The PDK used here is ASAP7 with modified .lib files: the timing, capacitance and power values were changed, while the .lef, .gds and wire RC files are unchanged. All results below are for the modified .lib, and differ from what the original PDK gives.

**config.mk**
```make
export PLATFORM = asap7
export DESIGN_NAME = mc_control_unit
export DESIGN_NICKNAME = d
export VERILOG_FILES = /design/src/rtl/mc_pkg.sv /design/src/rtl/mc_next_state.sv /design/src/rtl/mc_control_unit.sv
export SDC_FILE = /design/constraint.sdc
export NUM_CORES = 1
export LEC_CHECK = 0
export BC_NLDM_LIB_FILES = /design/modified/asap7sc7p5t_AO_RVT_FF_nldm_211120.lib /design/modified/asap7sc7p5t_INVBUF_RVT_FF_nldm_220122.lib /design/modified/asap7sc7p5t_OA_RVT_FF_nldm_211120.lib /design/modified/asap7sc7p5t_SIMPLE_RVT_FF_nldm_211120.lib /design/modified/asap7sc7p5t_SEQ_RVT_FF_nldm_220123.lib
export BUFFER_PORTS_ARGS = -buffer_cell BUFx3_ASAP7_75t_R
export CAP_MARGIN = 25
export CORE_AREA = 1 1 5.1 5.3
export CORNER = BC
export CTS_CLUSTER_SIZE = 28
export DETAILED_ROUTE_END_ITERATION = 10
export DIE_AREA = 0 0 6.1 6.3
export PLACE_DENSITY_LB_ADDON = 0.1
export RECOVER_POWER = 50
export SETUP_SLACK_MARGIN = 40.0
export SKIP_LAST_GASP = 1
export SLEW_MARGIN = 30
export SYNTH_ARGS = -nofsm -noshare
export SYNTH_HDL_FRONTEND = slang
export SYNTH_SLANG_ARGS = --single-unit
```
**constraint.sdc**
```tcl
# times in ps, capacitances in fF
create_clock -name clk -period 190 [get_ports clk]
set_input_delay 38 -clock clk [delete_from_list [all_inputs] [get_ports clk]]
set_output_delay 38 -clock clk [all_outputs]
set_load 10 [all_outputs]
```
**src/rtl/mc_pkg.sv**
```systemverilog
// Shared encodings for the multicycle controller: opcodes, ALU operation codes,
// mux selects and the controller state enum.
package mc_pkg;

  localparam logic [3:0] OPC_LOAD  = 4'b0000;
  localparam logic [3:0] OPC_STORE = 4'b0001;
  localparam logic [3:0] OPC_JUMP  = 4'b0010;
  localparam logic [3:0] OPC_BZ    = 4'b0100;
  localparam logic [3:0] OPC_TYPEC = 4'b1000;
  localparam logic [3:0] OPC_ADDI  = 4'b1100;
  localparam logic [3:0] OPC_SUBI  = 4'b1101;
  localparam logic [3:0] OPC_ANDI  = 4'b1110;
  localparam logic [3:0] OPC_ORI   = 4'b1111;

  localparam logic [2:0] ALU_OP_TYPEC = 3'b000;
  localparam logic [2:0] ALU_OP_ADD   = 3'b001;
  localparam logic [2:0] ALU_OP_SUB   = 3'b010;
  localparam logic [2:0] ALU_OP_AND   = 3'b011;
  localparam logic [2:0] ALU_OP_OR    = 3'b100;

  localparam logic [1:0] PC_SRC_ALU    = 2'b00;
  localparam logic [1:0] PC_SRC_JUMP   = 2'b01;
  localparam logic [1:0] PC_SRC_ALUOUT = 2'b10;

  localparam logic [1:0] SRC_B_REG = 2'b00;
  localparam logic [1:0] SRC_B_ONE = 2'b01;
  localparam logic [1:0] SRC_B_IMM = 2'b10;

  // FETCH must stay at zero: the async reset clears the state register.
  typedef enum logic [3:0] {
    ST_FETCH   = 4'd0,
    ST_DECODE  = 4'd1,
    ST_MEM_RD  = 4'd2,
    ST_MEM_WB  = 4'd3,
    ST_MEM_WR  = 4'd4,
    ST_JUMP    = 4'd5,
    ST_BRANCH  = 4'd6,
    ST_C_EXEC  = 4'd7,
    ST_C_WB    = 4'd8,
    ST_I_EXEC  = 4'd9,
    ST_I_WB    = 4'd10
  } state_t;

  // Immediate-class opcodes share the top two bits; the low two pick the operation.
  function automatic logic [2:0] imm_alu_op(input logic [1:0] sel);
    logic [2:0] op;
    case (sel)
      2'b00:   op = ALU_OP_ADD;
      2'b01:   op = ALU_OP_SUB;
      2'b10:   op = ALU_OP_AND;
      default: op = ALU_OP_OR;
    endcase
    return op;
  endfunction

endpackage

```
**src/rtl/mc_next_state.sv**
```systemverilog
// Combinational next-state logic for the multicycle controller.
module mc_next_state
  import mc_pkg::*;
#(
  parameter int OPC_W = 4
) (
  input  state_t           state,
  input  logic [OPC_W-1:0] opcode,
  input  logic             mem_ready,
  output state_t           state_nxt
);

  always_comb begin
    state_nxt = ST_FETCH;
    case (state)
      ST_FETCH:  state_nxt = mem_ready ? ST_DECODE : ST_FETCH;
      ST_DECODE: begin
        case (opcode)
          OPC_LOAD:  state_nxt = ST_MEM_RD;
          OPC_STORE: state_nxt = ST_MEM_WR;
          OPC_JUMP:  state_nxt = ST_JUMP;
          OPC_BZ:    state_nxt = ST_BRANCH;
          OPC_TYPEC: state_nxt = ST_C_EXEC;
          OPC_ADDI, OPC_SUBI, OPC_ANDI, OPC_ORI: state_nxt = ST_I_EXEC;
          default:   state_nxt = ST_FETCH;
        endcase
      end
      ST_MEM_RD: state_nxt = mem_ready ? ST_MEM_WB : ST_MEM_RD;
      ST_MEM_WR: state_nxt = mem_ready ? ST_FETCH : ST_MEM_WR;
      ST_C_EXEC: state_nxt = ST_C_WB;
      ST_I_EXEC: state_nxt = ST_I_WB;
      default:   state_nxt = ST_FETCH;
    endcase
  end

endmodule

```
**src/rtl/mc_control_unit.sv**
```systemverilog
// Multicycle main controller: state register plus Moore output decode.
//   state   | meaning
//   FETCH   | read instruction at PC, PC+1 -> PC on mem_ready
//   DECODE  | branch target into ALUOut, dispatch on opcode
//   MEM_RD  | data read at inst[11:0], MDR load on mem_ready
//   MEM_WB  | MDR -> R0
//   MEM_WR  | data write at inst[11:0] until mem_ready
//   JUMP    | PC <- {PC[15:12], inst[11:0]}
//   BRANCH  | R0 - B, PC <- ALUOut when zero
//   C_EXEC  | func-decoded ALU op on R0, B
//   C_WB    | result -> inst[11:9]
//   I_EXEC  | immediate ALU op on R0
//   I_WB    | ALUOut -> R0
module mc_control_unit
  import mc_pkg::*;
#(
  parameter int OPC_W = 4
) (
  input  logic             clk,
  input  logic             rst_n,
  input  logic [OPC_W-1:0] opcode,
  input  logic             zero,
  input  logic             mem_ready,
  output logic             mem_read,
  output logic             mem_write,
  output logic             i_or_d,
  output logic             ir_write,
  output logic             mdr_write,
  output logic             pc_write,
  output logic             pc_write_cond,
  output logic [1:0]       pc_src,
  output logic             alu_src_a,
  output logic [1:0]       alu_src_b,
  output logic [2:0]       alu_op,
  output logic             reg_write,
  output logic             mem_to_reg,
  output logic             reg_dst
);

  state_t state;
  state_t state_nxt;

  always_ff @(posedge clk or negedge rst_n) begin
    if (!rst_n) state <= ST_FETCH;
    else        state <= state_nxt;
  end

  mc_next_state #(.OPC_W(OPC_W)) u_next_state (
    .state     (state),
    .opcode    (opcode),
    .mem_ready (mem_ready),
    .state_nxt (state_nxt)
  );

  always_comb begin
    mem_read      = 1'b0;
    mem_write     = 1'b0;
    i_or_d        = 1'b0;
    ir_write      = 1'b0;
    mdr_write     = 1'b0;
    pc_write      = 1'b0;
    pc_write_cond = 1'b0;
    pc_src        = PC_SRC_ALU;
    alu_src_a     = 1'b0;
    alu_src_b     = SRC_B_REG;
    alu_op        = ALU_OP_TYPEC;
    reg_write     = 1'b0;
    mem_to_reg    = 1'b0;
    reg_dst       = 1'b0;
    case (state)
      ST_FETCH: begin
        mem_read  = 1'b1;
        alu_src_b = SRC_B_ONE;
        alu_op    = ALU_OP_ADD;
        ir_write  = mem_ready;
        pc_write  = mem_ready;
      end
      ST_DECODE: begin
        alu_src_b = SRC_B_IMM;
        alu_op    = ALU_OP_ADD;
      end
      ST_MEM_RD: begin
        mem_read  = 1'b1;
        i_or_d    = 1'b1;
        mdr_write = mem_ready;
      end
      ST_MEM_WB: begin
        reg_write  = 1'b1;
        mem_to_reg = 1'b1;
      end
      ST_MEM_WR: begin
        mem_write = 1'b1;
        i_or_d    = 1'b1;
      end
      ST_JUMP: begin
        pc_write = 1'b1;
        pc_src   = PC_SRC_JUMP;
      end
      ST_BRANCH: begin
        alu_src_a     = 1'b1;
        alu_op        = ALU_OP_SUB;
        pc_src        = PC_SRC_ALUOUT;
        pc_write_cond = zero;
      end
      ST_C_EXEC: alu_src_a = 1'b1;
      ST_C_WB: begin
        reg_write = 1'b1;
        reg_dst   = 1'b1;
      end
      ST_I_EXEC: begin
        alu_src_a = 1'b1;
        alu_src_b = SRC_B_IMM;
        alu_op    = imm_alu_op(opcode[1:0]);
      end
      ST_I_WB: reg_write = 1'b1;
      default: ;
    endcase
  end

endmodule

```
**asap7_excerpts/config.mk**
```make
# Excerpt of asap7/config.mk
# A value set with ?= is a default, which the design's own settings replace.
export DONT_USE_CELLS          = *x1p*_ASAP7* *xp*_ASAP7*
export DONT_USE_CELLS          += SDF* ICG*
export PLACE_DENSITY ?= 0.60
export MIN_ROUTING_LAYER       ?= M2
export MIN_CLK_ROUTING_LAYER   ?= M4
export MAX_ROUTING_LAYER       ?= M7
```
**asap7_excerpts/tech.lef**
```lef
# Excerpt of asap7/lef/asap7_tech_1x_201209.lef
LAYER M2
  TYPE ROUTING ;
  DIRECTION HORIZONTAL ;
  WIDTH 0.018 ;
  PITCH 0.045 0.036 ;
END M2
LAYER M3
  TYPE ROUTING ;
  DIRECTION VERTICAL ;
  PITCH 0.036 ;
  WIDTH 0.018 ;
END M3
LAYER M4
  TYPE ROUTING ;
  DIRECTION HORIZONTAL ;
  PITCH 0.048 ;
  WIDTH 0.024 ;
END M4
LAYER M5
  TYPE ROUTING ;
  DIRECTION VERTICAL ;
  PITCH 0.048 ;
  WIDTH 0.024 ;
END M5
LAYER M6
  TYPE ROUTING ;
  DIRECTION HORIZONTAL ;
  PITCH 0.064 ;
  WIDTH 0.032 ;
END M6
LAYER M7
  TYPE ROUTING ;
  DIRECTION VERTICAL ;
  PITCH 0.064 ;
  WIDTH 0.032 ;
  TYPE ROUTING ;
  DIRECTION VERTICAL ;
END M7
# Excerpt of asap7/lef/asap7sc7p5t_28_R_1x_220121a.lef
SITE asap7sc7p5t
  CLASS CORE ;
  SIZE 0.054 BY 0.270 ;
END asap7sc7p5t
```
**asap7_excerpts/setRC.tcl**
```tcl
# Excerpt of asap7/setRC.tcl
# Resistance in kohm and capacitance in fF, per um of wire. Final timing uses extracted values instead.
set_layer_rc -layer M2 -resistance 4.62311E-02 -capacitance 1.84542E-01
set_layer_rc -layer M3 -resistance 3.63251E-02 -capacitance 1.53955E-01
set_layer_rc -layer M4 -resistance 2.03083E-02 -capacitance 1.89434E-01
set_layer_rc -layer M5 -resistance 1.93005E-02 -capacitance 1.71593E-01
set_layer_rc -layer M6 -resistance 1.18619E-02 -capacitance 1.76146E-01
set_layer_rc -layer M7 -resistance 1.25311E-02 -capacitance 1.47030E-01
set_wire_rc -signal -resistance 3.23151E-02 -capacitance 1.73323E-01
set_wire_rc -clock -resistance 5.13971E-02 -capacitance 1.44549E-01
```
**asap7_excerpts/modified/cells.lib**
```liberty
/* modified .lib: these are not the original PDK's values */
/* Excerpt of the modified library that the flow read. It holds, for a selection of cell families,
   the type with the most instances after synthesis of the first run. It also covers part of the
   worst setup path after layout of the first run. Delay tables are given for some arcs of that
   path, cut to the rows and columns near its slews and loads. Further tables are examples, with
   their first few index points only. All files have the units and conditions of the first.
   Everything else is left out. */
/* /design/modified/asap7sc7p5t_AO_RVT_FF_nldm_211120.lib (modified) */
library (asap7sc7p5t_AO_RVT_FF_nldm_211120) {
  delay_model : table_lookup;
  capacitive_load_unit (1,ff);
  leakage_power_unit : "1pW";
  time_unit : "1ps";
  voltage_unit : "1V";
  nom_voltage : 0.77;
  lu_table_template (delay_template_7x7_x1) {
    variable_1 : input_net_transition;
    variable_2 : total_output_net_capacitance;
  }
  power_lut_template (power_template_7x7_x1) {
    variable_1 : input_transition_time;
    variable_2 : total_output_net_capacitance;
  }
  cell (AO21x1_ASAP7_75t_R) {
    area : 0.08748;
    leakage_power () {
      value : 78.7345;
    }
    pin (Y) {
      direction : output;
      function : "(A1 * A2) + (B)";
      internal_power () {
        related_pin : "B";
        when : "(!A1 * !A2)";
        rise_power (power_template_7x7_x1) {
          index_1 ("5, 10, 20");
          index_2 ("0.72, 1.44, 2.88");
          values ( \
            "0.0884397, 0.0926003, 0.0962085", \
            "0.0841932, 0.0876168, 0.0913514", \
            "0.0817068, 0.0848102, 0.0887543" \
          );
        }
      }
    }
    pin (A1) {
      direction : input;
      capacitance : 0.483606;
      rise_capacitance : 0.483606;
      fall_capacitance : 0.477046;
    }
    pin (A2) {
      direction : input;
      capacitance : 0.494655;
      rise_capacitance : 0.494655;
      fall_capacitance : 0.494521;
    }
    pin (B) {
      direction : input;
      capacitance : 0.494881;
      rise_capacitance : 0.488918;
      fall_capacitance : 0.494881;
    }
  }
  cell (AO21x2_ASAP7_75t_R) {
    area : 0.10206;
    pin (Y) {
      direction : output;
      function : "(A1 * A2) + (B)";
      timing () {
        related_pin : "A1";
        timing_sense : positive_unate;
        timing_type : combinational;
        cell_rise (delay_template_7x7_x1) {
          index_1 ("10, 20");
          index_2 ("1.44, 2.88");
          values ( \
            "20.8386, 24.1536", \
            "23.1235, 26.4321" \
          );
        }
      }
    }
    pin (A1) {
      direction : input;
      capacitance : 0.483315;
      rise_capacitance : 0.483315;
      fall_capacitance : 0.478067;
    }
    pin (A2) {
      direction : input;
      capacitance : 0.495735;
      rise_capacitance : 0.495676;
      fall_capacitance : 0.495735;
    }
    pin (B) {
      direction : input;
      capacitance : 0.495933;
      rise_capacitance : 0.49032;
      fall_capacitance : 0.495933;
    }
  }
}
/* /design/modified/asap7sc7p5t_INVBUF_RVT_FF_nldm_220122.lib (modified) */
library (asap7sc7p5t_INVBUF_RVT_FF_nldm_211120) {
  lu_table_template (delay_template_7x7_x1) {
    variable_1 : input_net_transition;
    variable_2 : total_output_net_capacitance;
  }
  cell (BUFx6f_ASAP7_75t_R) {
    area : 0.1458;
    leakage_power () {
      value : 227.009;
    }
    pin (Y) {
      direction : output;
      function : "A";
      timing () {
        related_pin : "A";
        timing_sense : positive_unate;
        timing_type : combinational;
        cell_rise (delay_template_7x7_x1) {
          index_1 ("10, 20, 40");
          index_2 ("2.88, 5.76, 11.52, 23.04");
          values ( \
            "10.0766, 11.4118, 13.7123, 17.9727", \
            "12.0794, 13.4301, 15.7405, 20.0268", \
            "14.8232, 16.2117, 18.5801, 22.8649" \
          );
        }
      }
    }
    pin (A) {
      direction : input;
      capacitance : 1.53313;
      rise_capacitance : 1.53313;
      fall_capacitance : 1.52906;
    }
  }
  cell (INVx1_ASAP7_75t_R) {
    area : 0.04374;
    leakage_power () {
      value : 19.5697;
    }
    pin (Y) {
      direction : output;
      function : "!A";
    }
    pin (A) {
      direction : input;
      capacitance : 0.560647;
      rise_capacitance : 0.560616;
      fall_capacitance : 0.560647;
    }
  }
  cell (INVx2_ASAP7_75t_R) {
    area : 0.05832;
    pin (Y) {
      direction : output;
      function : "!A";
      timing () {
        related_pin : "A";
        timing_sense : negative_unate;
        timing_type : combinational;
        cell_rise (delay_template_7x7_x1) {
          index_1 ("20, 40, 80");
          index_2 ("1.44, 2.88");
          values ( \
            "6.68975, 9.12295", \
            "8.89218, 12.1104", \
            "11.9414, 16.333" \
          );
        }
      }
    }
    pin (A) {
      direction : input;
      capacitance : 1.08277;
      rise_capacitance : 1.08198;
      fall_capacitance : 1.08277;
    }
  }
}
/* /design/modified/asap7sc7p5t_OA_RVT_FF_nldm_211120.lib (modified) */
library (asap7sc7p5t_OA_RVT_FF_nldm_211120) {
  lu_table_template (delay_template_7x7_x1) {
    variable_1 : input_net_transition;
    variable_2 : total_output_net_capacitance;
  }
  cell (OA21x2_ASAP7_75t_R) {
    area : 0.10206;
    leakage_power () {
      value : 75.7715;
    }
    pin (Y) {
      direction : output;
      function : "(A1 * B) + (A2 * B)";
      timing () {
        related_pin : "A1";
        timing_sense : positive_unate;
        timing_type : combinational;
        cell_rise (delay_template_7x7_x1) {
          index_1 ("5, 10");
          index_2 ("1.44, 2.88, 5.76");
          values ( \
            "11.9929, 13.9333, 17.2571", \
            "13.1135, 15.0544, 18.3756" \
          );
        }
      }
    }
    pin (A1) {
      direction : input;
      capacitance : 0.575072;
      rise_capacitance : 0.567412;
      fall_capacitance : 0.575072;
    }
    pin (A2) {
      direction : input;
      capacitance : 0.603096;
      rise_capacitance : 0.603096;
      fall_capacitance : 0.603032;
    }
    pin (B) {
      direction : input;
      capacitance : 0.591779;
      rise_capacitance : 0.591779;
      fall_capacitance : 0.585204;
    }
  }
}
/* /design/modified/asap7sc7p5t_SIMPLE_RVT_FF_nldm_211120.lib (modified) */
library (asap7sc7p5t_SIMPLE_RVT_FF_nldm_250407) {
  lu_table_template (delay_template_7x7) {
    variable_1 : input_net_transition;
    variable_2 : total_output_net_capacitance;
  }
  power_lut_template (power_template_7x7) {
    variable_1 : input_transition_time;
    variable_2 : total_output_net_capacitance;
  }
  cell (AND3x1_ASAP7_75t_R) {
    area : 0.08748;
    cell_leakage_power : 39.3342;
    leakage_power () {
      value : 39.3342;
    }
    pin (Y) {
      direction : output;
      function : "(A * B * C)";
      internal_power () {
        related_pin : "C";
        rise_power (power_template_7x7) {
          index_1 ("5, 10");
          index_2 ("0.72, 1.44, 2.88");
          values ( \
            "0.307806, 0.316165, 0.326252", \
            "0.29873, 0.306999, 0.317117" \
          );
        }
      }
    }
    pin (A) {
      direction : input;
      capacitance : 0.725187;
      rise_capacitance : 0.724188;
      fall_capacitance : 0.725187;
    }
    pin (B) {
      direction : input;
      capacitance : 0.679816;
      rise_capacitance : 0.679816;
      fall_capacitance : 0.667416;
    }
    pin (C) {
      direction : input;
      capacitance : 0.716413;
      rise_capacitance : 0.716413;
      fall_capacitance : 0.703161;
    }
  }
  cell (AND4x2_ASAP7_75t_R) {
    area : 0.11664;
    pin (Y) {
      direction : output;
      function : "(A * B * C * D)";
      timing () {
        related_pin : "D";
        timing_sense : positive_unate;
        timing_type : combinational;
        cell_rise (delay_template_7x7) {
          index_1 ("5, 10, 20");
          index_2 ("2.88, 5.76, 11.52");
          values ( \
            "28.677, 33.8444, 42.553", \
            "29.2827, 34.4482, 43.1576", \
            "30.295, 35.4587, 44.169" \
          );
        }
      }
    }
    pin (A) {
      direction : input;
      capacitance : 0.729101;
      rise_capacitance : 0.727902;
      fall_capacitance : 0.729101;
    }
    pin (B) {
      direction : input;
      capacitance : 0.681143;
      rise_capacitance : 0.681143;
      fall_capacitance : 0.669015;
    }
    pin (C) {
      direction : input;
      capacitance : 0.678617;
      rise_capacitance : 0.678617;
      fall_capacitance : 0.666097;
    }
    pin (D) {
      direction : input;
      capacitance : 0.698299;
      rise_capacitance : 0.698299;
      fall_capacitance : 0.684727;
    }
  }
  cell (NAND2x1_ASAP7_75t_R) {
    area : 0.08748;
    cell_leakage_power : 68.6414;
    leakage_power () {
      value : 68.6414;
    }
    pin (Y) {
      direction : output;
      function : "(!A) + (!B)";
      timing () {
        related_pin : "A";
        timing_sense : negative_unate;
        timing_type : combinational;
        cell_rise (delay_template_7x7) {
          index_1 ("5, 10, 20");
          index_2 ("0.72, 1.44, 2.88");
          values ( \
            "7.21209, 9.0742, 12.6938", \
            "8.7364, 10.6096, 14.2539", \
            "11.4337, 13.6625, 17.4505" \
          );
        }
      }
    }
    pin (A) {
      direction : input;
      capacitance : 1.06819;
      rise_capacitance : 1.06819;
      fall_capacitance : 1.03486;
    }
    pin (B) {
      direction : input;
      capacitance : 1.06974;
      rise_capacitance : 1.06815;
      fall_capacitance : 1.06974;
    }
  }
  cell (NOR2x1_ASAP7_75t_R) {
    area : 0.08748;
    cell_leakage_power : 29.8174;
    leakage_power () {
      value : 29.8174;
    }
    pin (Y) {
      direction : output;
      function : "(!A * !B)";
      timing () {
        related_pin : "A";
        timing_sense : negative_unate;
        timing_type : combinational;
        cell_rise (delay_template_7x7) {
          index_1 ("5, 10, 20");
          index_2 ("0.72, 1.44");
          values ( \
            "6.17799, 7.89804", \
            "7.28769, 9.06264", \
            "8.71734, 10.8336" \
          );
        }
      }
    }
    pin (A) {
      direction : input;
      capacitance : 0.871552;
      rise_capacitance : 0.8422;
      fall_capacitance : 0.871552;
    }
    pin (B) {
      direction : input;
      capacitance : 0.883352;
      rise_capacitance : 0.883352;
      fall_capacitance : 0.881784;
    }
  }
  cell (OR2x6_ASAP7_75t_R) {
    area : 0.17496;
    cell_leakage_power : 181.773;
    leakage_power () {
      value : 181.773;
    }
    pin (Y) {
      direction : output;
      function : "(A) + (B)";
      timing () {
        related_pin : "A";
        timing_sense : positive_unate;
        timing_type : combinational;
        cell_rise (delay_template_7x7) {
          index_1 ("5, 10");
          index_2 ("2.88, 5.76, 11.52");
          values ( \
            "10.6152, 11.9701, 14.2458", \
            "11.729, 13.0808, 15.3591" \
          );
        }
      }
    }
    pin (A) {
      direction : input;
      capacitance : 1.03505;
      rise_capacitance : 1.03505;
      fall_capacitance : 1.03421;
    }
    pin (B) {
      direction : input;
      capacitance : 1.03064;
      rise_capacitance : 1.00753;
      fall_capacitance : 1.03064;
    }
  }
  cell (TIEHIx1_ASAP7_75t_R) {
    area : 0.04374;
    cell_leakage_power : 0.492962;
    leakage_power () {
      value : 0.492962;
    }
    pin (H) {
      direction : output;
      function : "1";
    }
  }
  cell (XNOR2x2_ASAP7_75t_R) {
    area : 0.16038;
    cell_leakage_power : 131.21;
    leakage_power () {
      value : 131.21;
    }
    pin (Y) {
      direction : output;
      function : "(A * B) + (!A * !B)";
      timing () {
        related_pin : "A";
        timing_sense : non_unate;
        timing_type : combinational;
        cell_rise (delay_template_7x7) {
          index_1 ("5, 10");
          index_2 ("1.44, 2.88");
          values ( \
            "15.1368, 16.792", \
            "15.9802, 17.6394" \
          );
        }
      }
    }
    pin (A) {
      direction : input;
      capacitance : 1.158;
      rise_capacitance : 1.15114;
      fall_capacitance : 1.158;
    }
    pin (B) {
      direction : input;
      capacitance : 1.08534;
      rise_capacitance : 1.08534;
      fall_capacitance : 0.982492;
    }
  }
}
/* /design/modified/asap7sc7p5t_SEQ_RVT_FF_nldm_220123.lib (modified) */
library (asap7sc7p5t_SEQ_RVT_FF_nldm_220123) {
  lu_table_template (delay_template_7x7) {
    variable_1 : input_net_transition;
    variable_2 : total_output_net_capacitance;
  }
  power_lut_template (passive_power_template_7x1) {
    variable_1 : input_transition_time;
  }
  cell (DFFASRHQNx1_ASAP7_75t_R) {
    area : 0.37908;
    leakage_power () {
      value : 125.843;
    }
    pin (QN) {
      direction : output;
      function : "IQN";
      timing () {
        related_pin : "CLK";
        timing_sense : non_unate;
        timing_type : rising_edge;
        cell_fall (delay_template_7x7) {
          index_1 ("5, 10");
          index_2 ("2.88, 5.76");
          values ( \
            "41.1458, 49.6231", \
            "42.4992, 50.9739" \
          );
        }
      }
    }
    pin (CLK) {
      direction : input;
      capacitance : 0.472963;
      rise_capacitance : 0.472963;
      fall_capacitance : 0.472781;
      internal_power () {
        when : "(!D * !RESETN * !SETN * !QN)";
        rise_power (passive_power_template_7x1) {
          index_1 ("5, 10, 20");
          values ( \
            "0.230805, 0.227465, 0.224231" \
          );
        }
      }
    }
    pin (D) {
      direction : input;
      capacitance : 0.586023;
      rise_capacitance : 0.586023;
      fall_capacitance : 0.58328;
    }
    pin (RESETN) {
      direction : input;
      capacitance : 0.754734;
      rise_capacitance : 0.754734;
      fall_capacitance : 0.752285;
    }
    pin (SETN) {
      direction : input;
      capacitance : 1.09459;
      rise_capacitance : 1.09238;
      fall_capacitance : 1.09459;
    }
    ff (IQN,IQNN) {
      clear : "!SETN";
      clocked_on : "CLK";
      next_state : "!D";
      preset : "!RESETN";
    }
  }
}
```
Results with the modified .lib:
# --- Word level (Yosys, flattened, before mapping) ---
# Memories as Yosys holds them, arrays and structs flattened.
# Index checks and enable logic that the tools add are counted.
totals:
  regBits: 4
  rom_bits: 64
  input_bits: 8
  word_cells: 41
  memories: 1
mem_list:
  columns: ["memory", "depth", "width", "rd", "rd_ports_with_merged_regs", "wr", "line", "text"]
  rows:
  - ["(name not given)", 16, 4, 1, 0, 0, "mc_next_state.sv:18", "case (opcode)"]
op_classes:
  eq_ne: 12
  mux: 19
  reduce_logical: 8
op_table:
  columns: ["operator", "count"]
  rows:
  - ["4-bit case mux with 6 select lines", 1]
  - ["3-bit case mux with 3 select lines", 2]
  - ["4-bit by 3-bit == test with 1-bit output (second input constant)", 4]
  - ["4-bit == test (second input constant)", 3]
  - ["1-bit two-way mux", 12]
  - ["4-bit by 2-bit == test with 1-bit output (second input constant)", 2]
  - ["2-bit case mux with 2 select lines", 2]
  - ["2-bit OR reduction", 4]
  - ["3-bit OR reduction", 2]
  - ["4-bit by 1-bit == test with 1-bit output (second input constant)", 1]
  - ["4-bit logical NOT", 1]
  - ["3-bit two-way mux", 1]
  - ["2-bit by 1-bit == test with 1-bit output (second input constant)", 1]
  - ["2-bit == test (second input constant)", 1]
  - ["2-bit logical NOT", 1]
  - ["1-bit case mux with 2 select lines", 1]

# --- Logic depth before layout (Yosys ltp) ---
# Gate-level depths: netlist of the first run.
logic_depth:
  ltp_word: 3
  mapped_depth: 5
  ltp_nobuf: 4

# --- Modules after synthesis ---
# From an unflattened synthesis of the first run, not the netlist that was laid out.
unflattened:
  hier_cells: 70
  hier_area_um2: 8.004
by_module_without_submodules:
  columns: ["module", "instances", "cells_each", "area_per_inst_um2", "seq_area_each_um2"]
  rows:
  - ["mc_control_unit", 1, 41, 5.205, 1.516]
  - ["mc_next_state", 1, 29, 2.799, 0.000]

# --- Least setup slack after synthesis of the first run ---
# OpenSTA, ideal clock, no wires.
synth_path:
  kind: "register to output"
  startpoint: "register state[2]"
  endpoint: "output port i_or_d"
  arrival_ps: 151.9
  t_required_ps: 152.0
  setup_slack_ps: 0.1
  stages_incl_launch_ff: 5
  cell_sequence: "DFFASRHQNx1 BUFx6f INVx1 AND4x2 AO21x1"
synth_between:
  elab_chain_cells: 3
synth_rtl:
  columns: ["element", "line", "text"]
  rows:
  - ["start, declared", "mc_control_unit.sv:40", "state_t state;"]
  - ["start signal, assigned", "mc_control_unit.sv:45", "else state <= state_nxt;"]
  - ["4-bit by 2-bit == test with 1-bit output or 4-bit by 3-bit == test with 1-bit output (tied branches)", "mc_control_unit.sv:70", "case (state)"]
  - ["2-bit OR reduction (no source line) *", null, null]
  - ["1-bit two-way mux *", "mc_control_unit.sv:70", null]
  - ["end, declared", "mc_control_unit.sv:26", "output logic i_or_d,"]
# Every way passes the cells marked *; elsewhere a longest branch is shown, timed or not.

# --- Worst setup path after layout of the first run ---
layout_path:
  startpoint: "register state[3]"
  endpoint: "output port alu_op[1]"
layout_between:
  elab_chain_cells: 3
layout_rtl:
  columns: ["element", "line", "text"]
  rows:
  - ["4-bit by 1-bit == test with 1-bit output or 4-bit logical NOT (tied branches)", "mc_control_unit.sv:70", null]
  - ["2-bit OR reduction (no source line)", null, null]
  - ["3-bit case mux with 3 select lines *", "mc_control_unit.sv:70", null]
  - ["end, declared", "mc_control_unit.sv:34", "output logic [2:0] alu_op,"]
# Marked as above.

# --- The excerpt's cells in the synthesized netlist of the first run ---
synth_cell_usage:
  columns: ["cell", "count", "total_area_um2"]
  rows:
  - ["AND3x1", 8, 0.700]
  - ["INVx1", 6, 0.262]
  - ["AND4x2", 5, 0.583]
  - ["DFFASRHQNx1", 4, 1.516]
  - ["AO21x1", 4, 0.350]
  - ["NOR2x1", 4, 0.350]
  - ["OA21x2", 3, 0.306]
  - ["NAND2x1", 3, 0.262]
  - ["BUFx6f", 2, 0.292]
  - ["AO21x2", 2, 0.204]
  - ["OR2x6", 1, 0.175]
  - ["XNOR2x2", 1, 0.160]
  - ["TIEHIx1", 1, 0.044]
  - ["types not in the excerpt (10)", 15, 1.706]
  - ["total", 59, 6.911]

# --- Slew, load and delay along the final worst setup path of the first run ---
# With extracted wires. A load is pins plus wire; the timer also models wire resistance, so a delay can differ from the table's value at that load.
layout_launch:
  kind: "register to output"
  launch_clock_arrival_ps: 19.9
layout_path_arcs:
  columns: ["cell", "arc", "edges", "wire_delay_in_ps", "input_slew_ps", "load_cap_fF", "arc_delay_ps"]
  rows:
  - ["DFFASRHQNx1", "CLK to QN", "rise to fall", 0.0, 5.6, 4.86, 46.9]
  - ["INVx2", "A to Y", "fall to rise", 0.2, 33.9, 1.95, 9.2]
  - ["AND4x2", "D to Y", "rise to rise", 0.1, 11.3, 3.46, 30.3]
  - ["AO21x2", "A1 to Y", "rise to rise", 0.4, 18.0, 1.64, 23.1]
  - ["BUFx6f", "A to Y", "rise to rise", 0.1, 12.1, 10.22, 13.0]
layout_path_end:
  arrival_ps: 144.5
  t_required_ps: 152.0
  setup_slack_ps: 7.5

Results with the modified .lib:
==> impl_metrics.ini, run 1 <==
[floorplan]
die_width_um = 6.10
rows = 15
start_util = 0.421
die_h_um = 6.30
dieArea_um2 = 38.4
core_um2 = 16.4
io_pins = 26

[sta]
max_freq_mhz = 5480
fin_skew_ps = 0.828
min_period_ps = 182
relSlewSlack = 0.889
worstMarginPinSlew_ps = 35.6
hold_viol = 0
setup_viol = 0
rsz0062_at_grt = true
postLayoutSetupSlackWorst_ps = 7.53
final.setup.tns_ps = 0
period_share = 0.960
whs_ps = 12.0
slew_violations = 0

[synth]
ys_seq_area_frac = 0.219
synthDistinctLibCells = 23
synth_area_leaders = DFFASRHQNx1 22%, AND3x1 10%, AND4x2 8.4%
yosys.area.top_type = DFFASRHQNx1
ys_warn_count = 1
netlist.area_leader.share = 0.219
synth.most_common_cell = AND3x1
synthFlopType = DFFASRHQNx1
syn-cell-area_um2 = 6.91
synthArstFlopShare = 1.00
syn_avg_cell_area_um2 = 0.117
ys_ff_latch = 4
synth_commonest_cells = 8 x AND3x1, 6 x INVx1, 5 x AND2x2, 5 x AND4x2
syn_inst = 59

[place]
io_buffers = 25
dp_worst_setup_slack_ps = 16.5
dp_hpwl_um = 131
placed_cell_area_um2 = 10.6
gp_congestion = 0.503

[setup_path]
crit_type = reg -> out
cp_cell_sequence = INVx2 > AND4x2 > AO21x2 > BUFx6f
path_buf_inv = 2
cp-start-kind = flip-flop
cp_slowest_cell = DFFASRHQNx1
slowest_delay_ps = 47
end_kind = output pin
arrival_ps = 144
path_max_fanout = 4
cp_top_family = flip-flops
required_ps = 152

[finish]
n_fill_cell = 82
largest-register = state
final_cell_area_um2 = 13.8
top_regs = state x4
area_growth_pct = 100
antennaDiodeCount = 0
drive_gt1_frac = 0.771
fin_nets = 119
largest_register_ffs = 4

[grt]
overflow = 0
grt_pass1_wl_um = 287
grt_pass1_vias = 683
grt.total_usage = 0.0576
grt_start_max_net_pins = 7

[drt]
via_per_inst = 5.40
drt_iter0_markers = 16
via_count = 751
wl_um = 193
route.detailed.drc = 0
wl_per_cell_um = 1.39
firstDrtPassIters = 2
ant_nets = 0

[clock_tree]
path_clk_slew_ps = 6
cts-buffers-inserted = 3
cts_tree = built
htree_levels = 1
clk_latency_ps = 20
cts.sinks = 4
cts_buffer_depth = 2
cts_root_buffer = BUFx2

[power_and_ir_drop]
powerDensity_mw_per_mm2 = 46300
finalPower_uw = 641
peakVddDrop_uv = 11600
p_leak_nw = 8.91

[outcome]
status = complete, no violations

[min_path]
hold_path.class = in -> async

[job]
cap_violations = 0
report_power, final:
part	total [mW]	internal, mW	switching (mW)
sequential	0.0420	0.0282	0.0138
clock	0.0341	0.0212	0.0128
combinational	0.564	0.269	0.295
total	0.641	0.319	0.322
cell usage in the layout (no fill, tap or decap):
| master | synthesis | routed |
|---|---|---|
| AND3x4 | 1 | 6 |
| NAND2x1 | 3 | 2 |
| BUFx2 | 0 | 9 |
| XNOR2x2 | 1 | 1 |
| NOR2x1 | 4 | 4 |
| AOI21x1 | 1 | 1 |
| BUFx3 | 2 | 22 |
| AND4x2 | 5 | 5 |
| BUFx6f | 2 | 18 |
| OR3x1 | 1 | 1 |
| AND3x1 | 8 | 2 |
| OR2x2 | 1 | 1 |
| OA21x2 | 3 | 3 |
| AO21x1 | 4 | 2 |
| AOI211x1 | 1 | 1 |
| AO21x2 | 2 | 4 |
| AO22x2 | 1 | 1 |
| INVx2 | 0 | 2 |
| INVx5 | 0 | 1 |
| AND2x2 | 5 | 2 |
| AO32x1 | 1 | 1 |
| XOR2x2 | 1 | 1 |
| AND3x2 | 0 | 1 |
| BUFx4f | 0 | 2 |
| AND2x4 | 0 | 3 |
| TIEHIx1 | 1 | 4 |
| INVx1 | 6 | 3 |
| NAND2x2 | 0 | 1 |
| DFFASRHQNx1 | 4 | 4 |
| OR2x6 | 1 | 1 |
timing repair:
action	CTS	global route
pin swaps	10	7
gates resized for setup	31	18
setup buffers	11	7
hold buffers	0	0
endpoints found under the hold margin	0	0
endpoints found under the setup margin	18	19
path summary, 6_finish.rpt:
| kind | from | end | slack [ps] | depth (start not counted) |
|---|---|---|---|---|
| max | state[3]$_DFF_PN0_ | alu_op[1] | 8 | 4 |
| min | rst_n | state[3]$_DFF_PN0_ | 12 | 1 |
| max reg2reg | state[2]$_DFF_PN0_ | state[1]$_DFF_PN0_ | 31 | 6 |
| min reg2reg | state[0]$_DFF_PN0_ | state[3]$_DFF_PN0_ | 63 | 3 |
| max in group asynchronous | rst_n | state[0]$_DFF_PN0_ | 168 | 1 |
| min in group clk | mem_ready | state[0]$_DFF_PN0_ | 39 | 2 |
per-stage QoR:
| step | util | cells |
|---|---|---|
| 6_report | 0.844 | 139 |
| 5_1_grt | 0.844 | 139 |
| 4_1_cts | 0.779 | 132 |
| 3_5_place_dp | 0.646 | 118 |
| 3_3_place_gp | 0.646 | 118 |
| 2_1_floorplan | - | 62 |
routing by layer:
metal,GRT usage,routed length (µm)
M5,0.0348,11
M4,0.0275,20
M2,0.113,67
M3,0.108,93
M6,0,0
M7,0,0
cell type report:
cell class / instances / area, µm² / area share
multi-input cells: 44 / 5.48 / 0.396
tie cells: 4 / 0.175 / 0.0126
inverters: 6 / 0.350 / 0.0253
repair buffers: 48 / 5.22 / 0.377
clock buffers: 3 / 0.219 / 0.0158
well taps: 30 / 0.875 / 0.0632
flip-flops and latches: 4 / 1.52 / 0.110
cell families (layout without fill, tap and decap cells):
family / after synthesis / count (layout) / share of synthesized area
compound gates: 13 / 13 / 0.205
xor+xnor: 2 / 2 / 0.0464
buf+inv: 10 / 57 / 0.105
flops: 4 / 4 / 0.219
other cells: 1 / 4 / 0.00633
simple gates: 29 / 29 / 0.418
No activity file was read; power rests on OpenSTA's default activity.
==> run 2: changes to the inputs <==
==> constraint.sdc (replaced) <==
# times in ps, capacitances in fF
create_clock -name clk -period 227 [get_ports clk]
set_input_delay 45.4 -clock clk [delete_from_list [all_inputs] [get_ports clk]]
set_output_delay 45.4 -clock clk [all_outputs]
set_load 10 [all_outputs]
Results with the modified .lib:
==> run 2 against run 1 <==
Final area shrank 20%. Non-clock buffer count shrank 12. Power shrank 36%. Setup slack gained 27 ps. Worst hold slack gained 7.5 ps. Wire length shrank 12%. Critical endpoint is now pc_write. Largest power group unchanged.
==> impl_metrics.ini, run 2 (synthesis results as in run 1) <==
[clock_tree]
clk_latency_ps = 20
cts_buffer_depth = 2
cts_tree = built
cts-buffers-inserted = 3
path_clk_slew_ps = 5
htree_levels = 1
cts-hold-fix-buffers = 0
cts_root_buffer = BUFx2
cts.sinks = 4

[sta]
rsz0062_at_grt = true
fin_skew_ps = 0.599
min_period_ps = 193
max_freq_mhz = 5190
setup_viol = 0
hold_viol = 0
slew_violations = 0
period_share = 0.848
worstMarginPinSlew_ps = 36.4
whs_ps = 19.5
final.setup.tns_ps = 0
relSlewSlack = 0.886

[floorplan]
die_h_um = 6.30
die_width_um = 6.10
rows = 15
dieArea_um2 = 38.4
start_util = 0.421
core_um2 = 16.4
io_pins = 26

[power_and_ir_drop]
powerDensity_mw_per_mm2 = 37000
p_sw_uw = 237
internal-power_uw = 171
p_comb_frac = 0.851
pwr-share-clk = 0.069
swShare = 0.581
p_leak_nw = 6.25
peakVddDrop_uv = 7170
seq_power_share = 0.080

[drt]
ant_nets = 0
drt_iter0_markers = 12
via_per_inst = 5.34
firstDrtPassIters = 2
wl_per_cell_um = 1.33
route.detailed.drc = 0
wl_um = 169
via_count = 678

[finish]
final_cell_mix = 25 x BUFx3, 10 x BUFx2, 7 x AND3x1
top_regs = state x4
largest_register_ffs = 4
n_fill_cell = 107
antennaDiodeCount = 0
largest-register = state
area_growth_pct = 59.9
drive_gt1_frac = 0.660
postLayoutCoreUtil = 0.674
final_common_cell = BUFx3
fin_nets = 107

[grt]
grt.total_usage = 0.0556
overflow = 0
grt_pass1_vias = 646
grt_start_max_net_pins = 8
use_m2 = 0.105
busiest_layer = M3
use_m3 = 0.106
grt_pass1_wl_um = 275
grtUsagem4 = 0.0367

[min_path]
hold_path.class = in -> async

[setup_path]
arrival_ps = 147
path_buf_inv = 1
required_ps = 182
cp-start-kind = flip-flop
cp_slowest_cell = DFFASRHQNx1
slowest_delay_ps = 42
path_max_fanout = 7
cp_cell_sequence = AND3x1 > AND3x4 > OR2x6 > BUFx3
end_kind = output pin
crit_type = reg -> out
cp_top_family = simple AND/OR/NAND/NOR gates

[place]
dp_hpwl_um = 121
io_buffers = 25
gp_congestion = 0.505

[job]
cap_violations = 0

[outcome]
status = complete, no violations
[run 2: changes by cell type in the layout (fill, tap and decap cells not counted), sizes merged]
cell / delta
BUF: -12
[run 2: power by group through the flow]
stage               registers, mW  clock network [mW]  logic (mW)
floorplan                  0.0334                   0       0.258
global placement           0.0464                   0       0.300
detailed placement         0.0470                   0       0.300
CTS                        0.0323              0.0280       0.348
global route               0.0331              0.0292       0.356
finish                     0.0327              0.0284       0.348
[run 2: worst paths after layout]
check,from,end,slack (ps),depth (start not counted)
max,state[3]$_DFF_PN0_,pc_write,34,4
min,rst_n,state[2]$_DFF_PN0_,20,1
max reg2reg,state[2]$_DFF_PN0_,state[1]$_DFF_PN0_,84,5
min reg2reg,state[0]$_DFF_PN0_,state[3]$_DFF_PN0_,53,2
max in group asynchronous,rst_n,state[1]$_DFF_PN0_,198,1
min in group clk,mem_ready,state[0]$_DFF_PN0_,47,2
[run 2: cell type report]
cell class,count,area [µm²],share of cell area
tap,30,0.875,0.0792
timing repair buffer,36,3.28,0.297
sequential,4,1.52,0.137
multi-input combinational,44,4.71,0.426
inverter,6,0.277,0.0251
tie,4,0.175,0.0158
clock buffer,3,0.219,0.0198
[run 2: per-stage QoR]
stage / cells / area, µm² / setup slack (ps) / power, mW
2_1_floorplan: 62 / 7.09 / 43.0 / 0.291
3_3_place_gp: 114 / 9.77 / 38.7 / 0.347
3_5_place_dp: 114 / 9.77 / 37.7 / 0.347
4_1_cts: 125 / 10.9 / 39.6 / 0.409
5_1_grt: 127 / 11.1 / 31.7 / 0.418
6_report: 127 / 11.1 / 34.4 / 0.409
[run 2: layer usage]
layer	routed length [µm]	vias to the layer above
M5	10	0
M1	-	275
M2	54	344
M4	23	12
M3	81	47
M7	0	-
M6	0	0
[run 2: what timing repair did]
item                                   in CTS  in global routing
pin swaps                                   2                  0
setup endpoints to repair                  12                  6
setup buffers                               8                  2
cloned                                      0                  0
endpoints found under the hold margin       0                  0
resized for setup                           7                  4
==> run 3: changes to the inputs <==
==> constraint.sdc (replaced) <==
# times in ps, capacitances in fF
create_clock -name clk -period 180 [get_ports clk]
set_input_delay 36 -clock clk [delete_from_list [all_inputs] [get_ports clk]]
set_output_delay 36 -clock clk [all_outputs]
set_load 10 [all_outputs]
Results with the modified .lib:
==> run 3 against run 2 <==
The run now ends with setup timing unresolved. Register-to-register slack worse by 45 ps. Non-clock buffer count up 11. Power up 80%. Via count up 8.3%. First-iteration DRC count up 100%. Worst hold slack worse by 9.8 ps. Sequential cell count unchanged. Sequential share of layout area down 3.1 points. Critical path depth up 2. Final cell count up 8.7%. Core utilization up 20 points. Critical path type unchanged. Largest power group unchanged. Highest routed layer unchanged.
==> impl_metrics.ini, run 3 (synthesis results as in run 1) <==
[outcome]
status = finished with violations
violations = setup timing

[sta]
slew_violations = 0
min_period_ps = 181
rsz0062_at_grt = true
setup_viol = 2
final.setup.tns_ps = -0.840
period_share = 1.00
postLayoutSetupSlackWorst_ps = -0.800
relSlewSlack = 0.902
worstMarginPinSlew_ps = 31.3
max_freq_mhz = 5530
fin_skew_ps = 0.775
hold_viol = 0

[drt]
wl_um = 192
via_per_inst = 5.32
ant_nets = 0
via_count = 734
wl_per_cell_um = 1.39
drt_iter0_markers = 24
firstDrtPassIters = 2
route.detailed.drc = 0

[finish]
largest-register = state
area_growth_pct = 107
top_regs = state x4
largest_register_ffs = 4
final_common_cell = BUFx3
multi_input_comb_area_um2 = 5.48
postLayoutCoreUtil = 0.871
fin_nets = 118
drive_gt1_frac = 0.769
final_cell_mix = 22 x BUFx3, 20 x BUFx6f, 6 x AND3x4
fin_cells = 138
seq_area_um2 = 1.52
final_cell_area_um2 = 14.3
antennaDiodeCount = 0
n_fill_cell = 65

[clock_tree]
clk_latency_ps = 20
cts-buffers-inserted = 3
cts-hold-fix-buffers = 0
cts.sinks = 4
cts_root_buffer = BUFx2
path_clk_slew_ps = 6
htree_levels = 1
cts_buffer_depth = 2
cts_tree = built

[setup_path]
slowest_delay_ps = 38
arrival_ps = 145
path_max_fanout = 4
end_kind = output pin
cp_common_cell = BUFx6f
cp-start-kind = flip-flop
cp_top_family = buffers and inverters
cp_slowest_cell = DFFASRHQNx1
crit_type = reg -> out
cp_cell_sequence = BUFx3 > BUFx6f > INVx3 > AND4x2 > AO21x2 > BUFx6f
required_ps = 144
rrSetupSlack_ps = 38
path_buf_inv = 4

[floorplan]
die_h_um = 6.30
core_um2 = 16.4
io_pins = 26
die_width_um = 6.10
start_util = 0.421
dieArea_um2 = 38.4
rows = 15

[place]
placed_cell_area_um2 = 10.8
dp_hpwl_um = 128
gp_congestion = 0.498
io_buffers = 25
placed_cells = 120
dp_worst_setup_slack_ps = 6.76

[grt]
overflow = 0
grt.total_usage = 0.0601
grt_start_max_net_pins = 7
grt_pass1_wl_um = 292
grt_pass1_vias = 748

[power_and_ir_drop]
peakVddDrop_uv = 13800
powerDensity_mw_per_mm2 = 51600
p_leak_nw = 9.56

[min_path]
hold_path.class = in -> async

[job]
cap_violations = 0
## run 3: cell count changes in the layout (fill, tap and decap cells not counted), sizes merged
| cell | previous run | this run |
|---|---|---|
| BUF | 39 | 50 |
## run 3: worst paths after layout
kind                                    start            endpoint  cells past startpoint
max                        state[2]$_DFF_PN0_              i_or_d                      6
min                                     rst_n  state[3]$_DFF_PN0_                      1
max reg2reg                state[0]$_DFF_PN0_  state[1]$_DFF_PN0_                      5
min reg2reg                state[1]$_DFF_PN0_  state[3]$_DFF_PN0_                      3
max in group asynchronous               rst_n  state[2]$_DFF_PN0_                      1
min in group clk                    mem_ready  state[0]$_DFF_PN0_                      2
## run 3: per-stage QoR
stage	hold WS (ps)	power (mW)
finish	9.69	0.737
global route	9.71	0.753
CTS	8.92	0.680
detailed placement	29.6	0.486
global placement	29.6	0.485
floorplan	21.1	0.384
## run 3: timing repair
item,4_1_cts,5_1_grt
gates resized for setup,42,10
setup endpoints to repair,19,19
setup buffers,14,1
pin swaps,12,10
## run 3: where the power goes
group | total, mW | switching (mW) | internal (mW)
logic | 0.658 | 0.326 | 0.332
clock network | 0.0359 | 0.0134 | 0.0224
registers | 0.0434 | 0.0137 | 0.0298
total | 0.737 | 0.353 | 0.384
## run 3: metal layers
metal | GRT usage | vias up | wire length, µm
M1 | - | 297 | -
M2 | 0.101 | 374 | 59
M3 | 0.129 | 47 | 102
M4 | 0.0287 | 16 | 17
M5 | 0.0337 | 0 | 11
M6 | 0 | 0 | 0
M7 | 0 | - | 0
## run 3: area by class of cell
cell class,count,area share
Timing Repair Buffer,47,0.397
Multi-Input combinational cell,44,0.384
Sequential cell,4,0.106
Tap cell,30,0.0612
Inverter,6,0.0245
Clock buffer,3,0.0153
Tie cell,4,0.0122
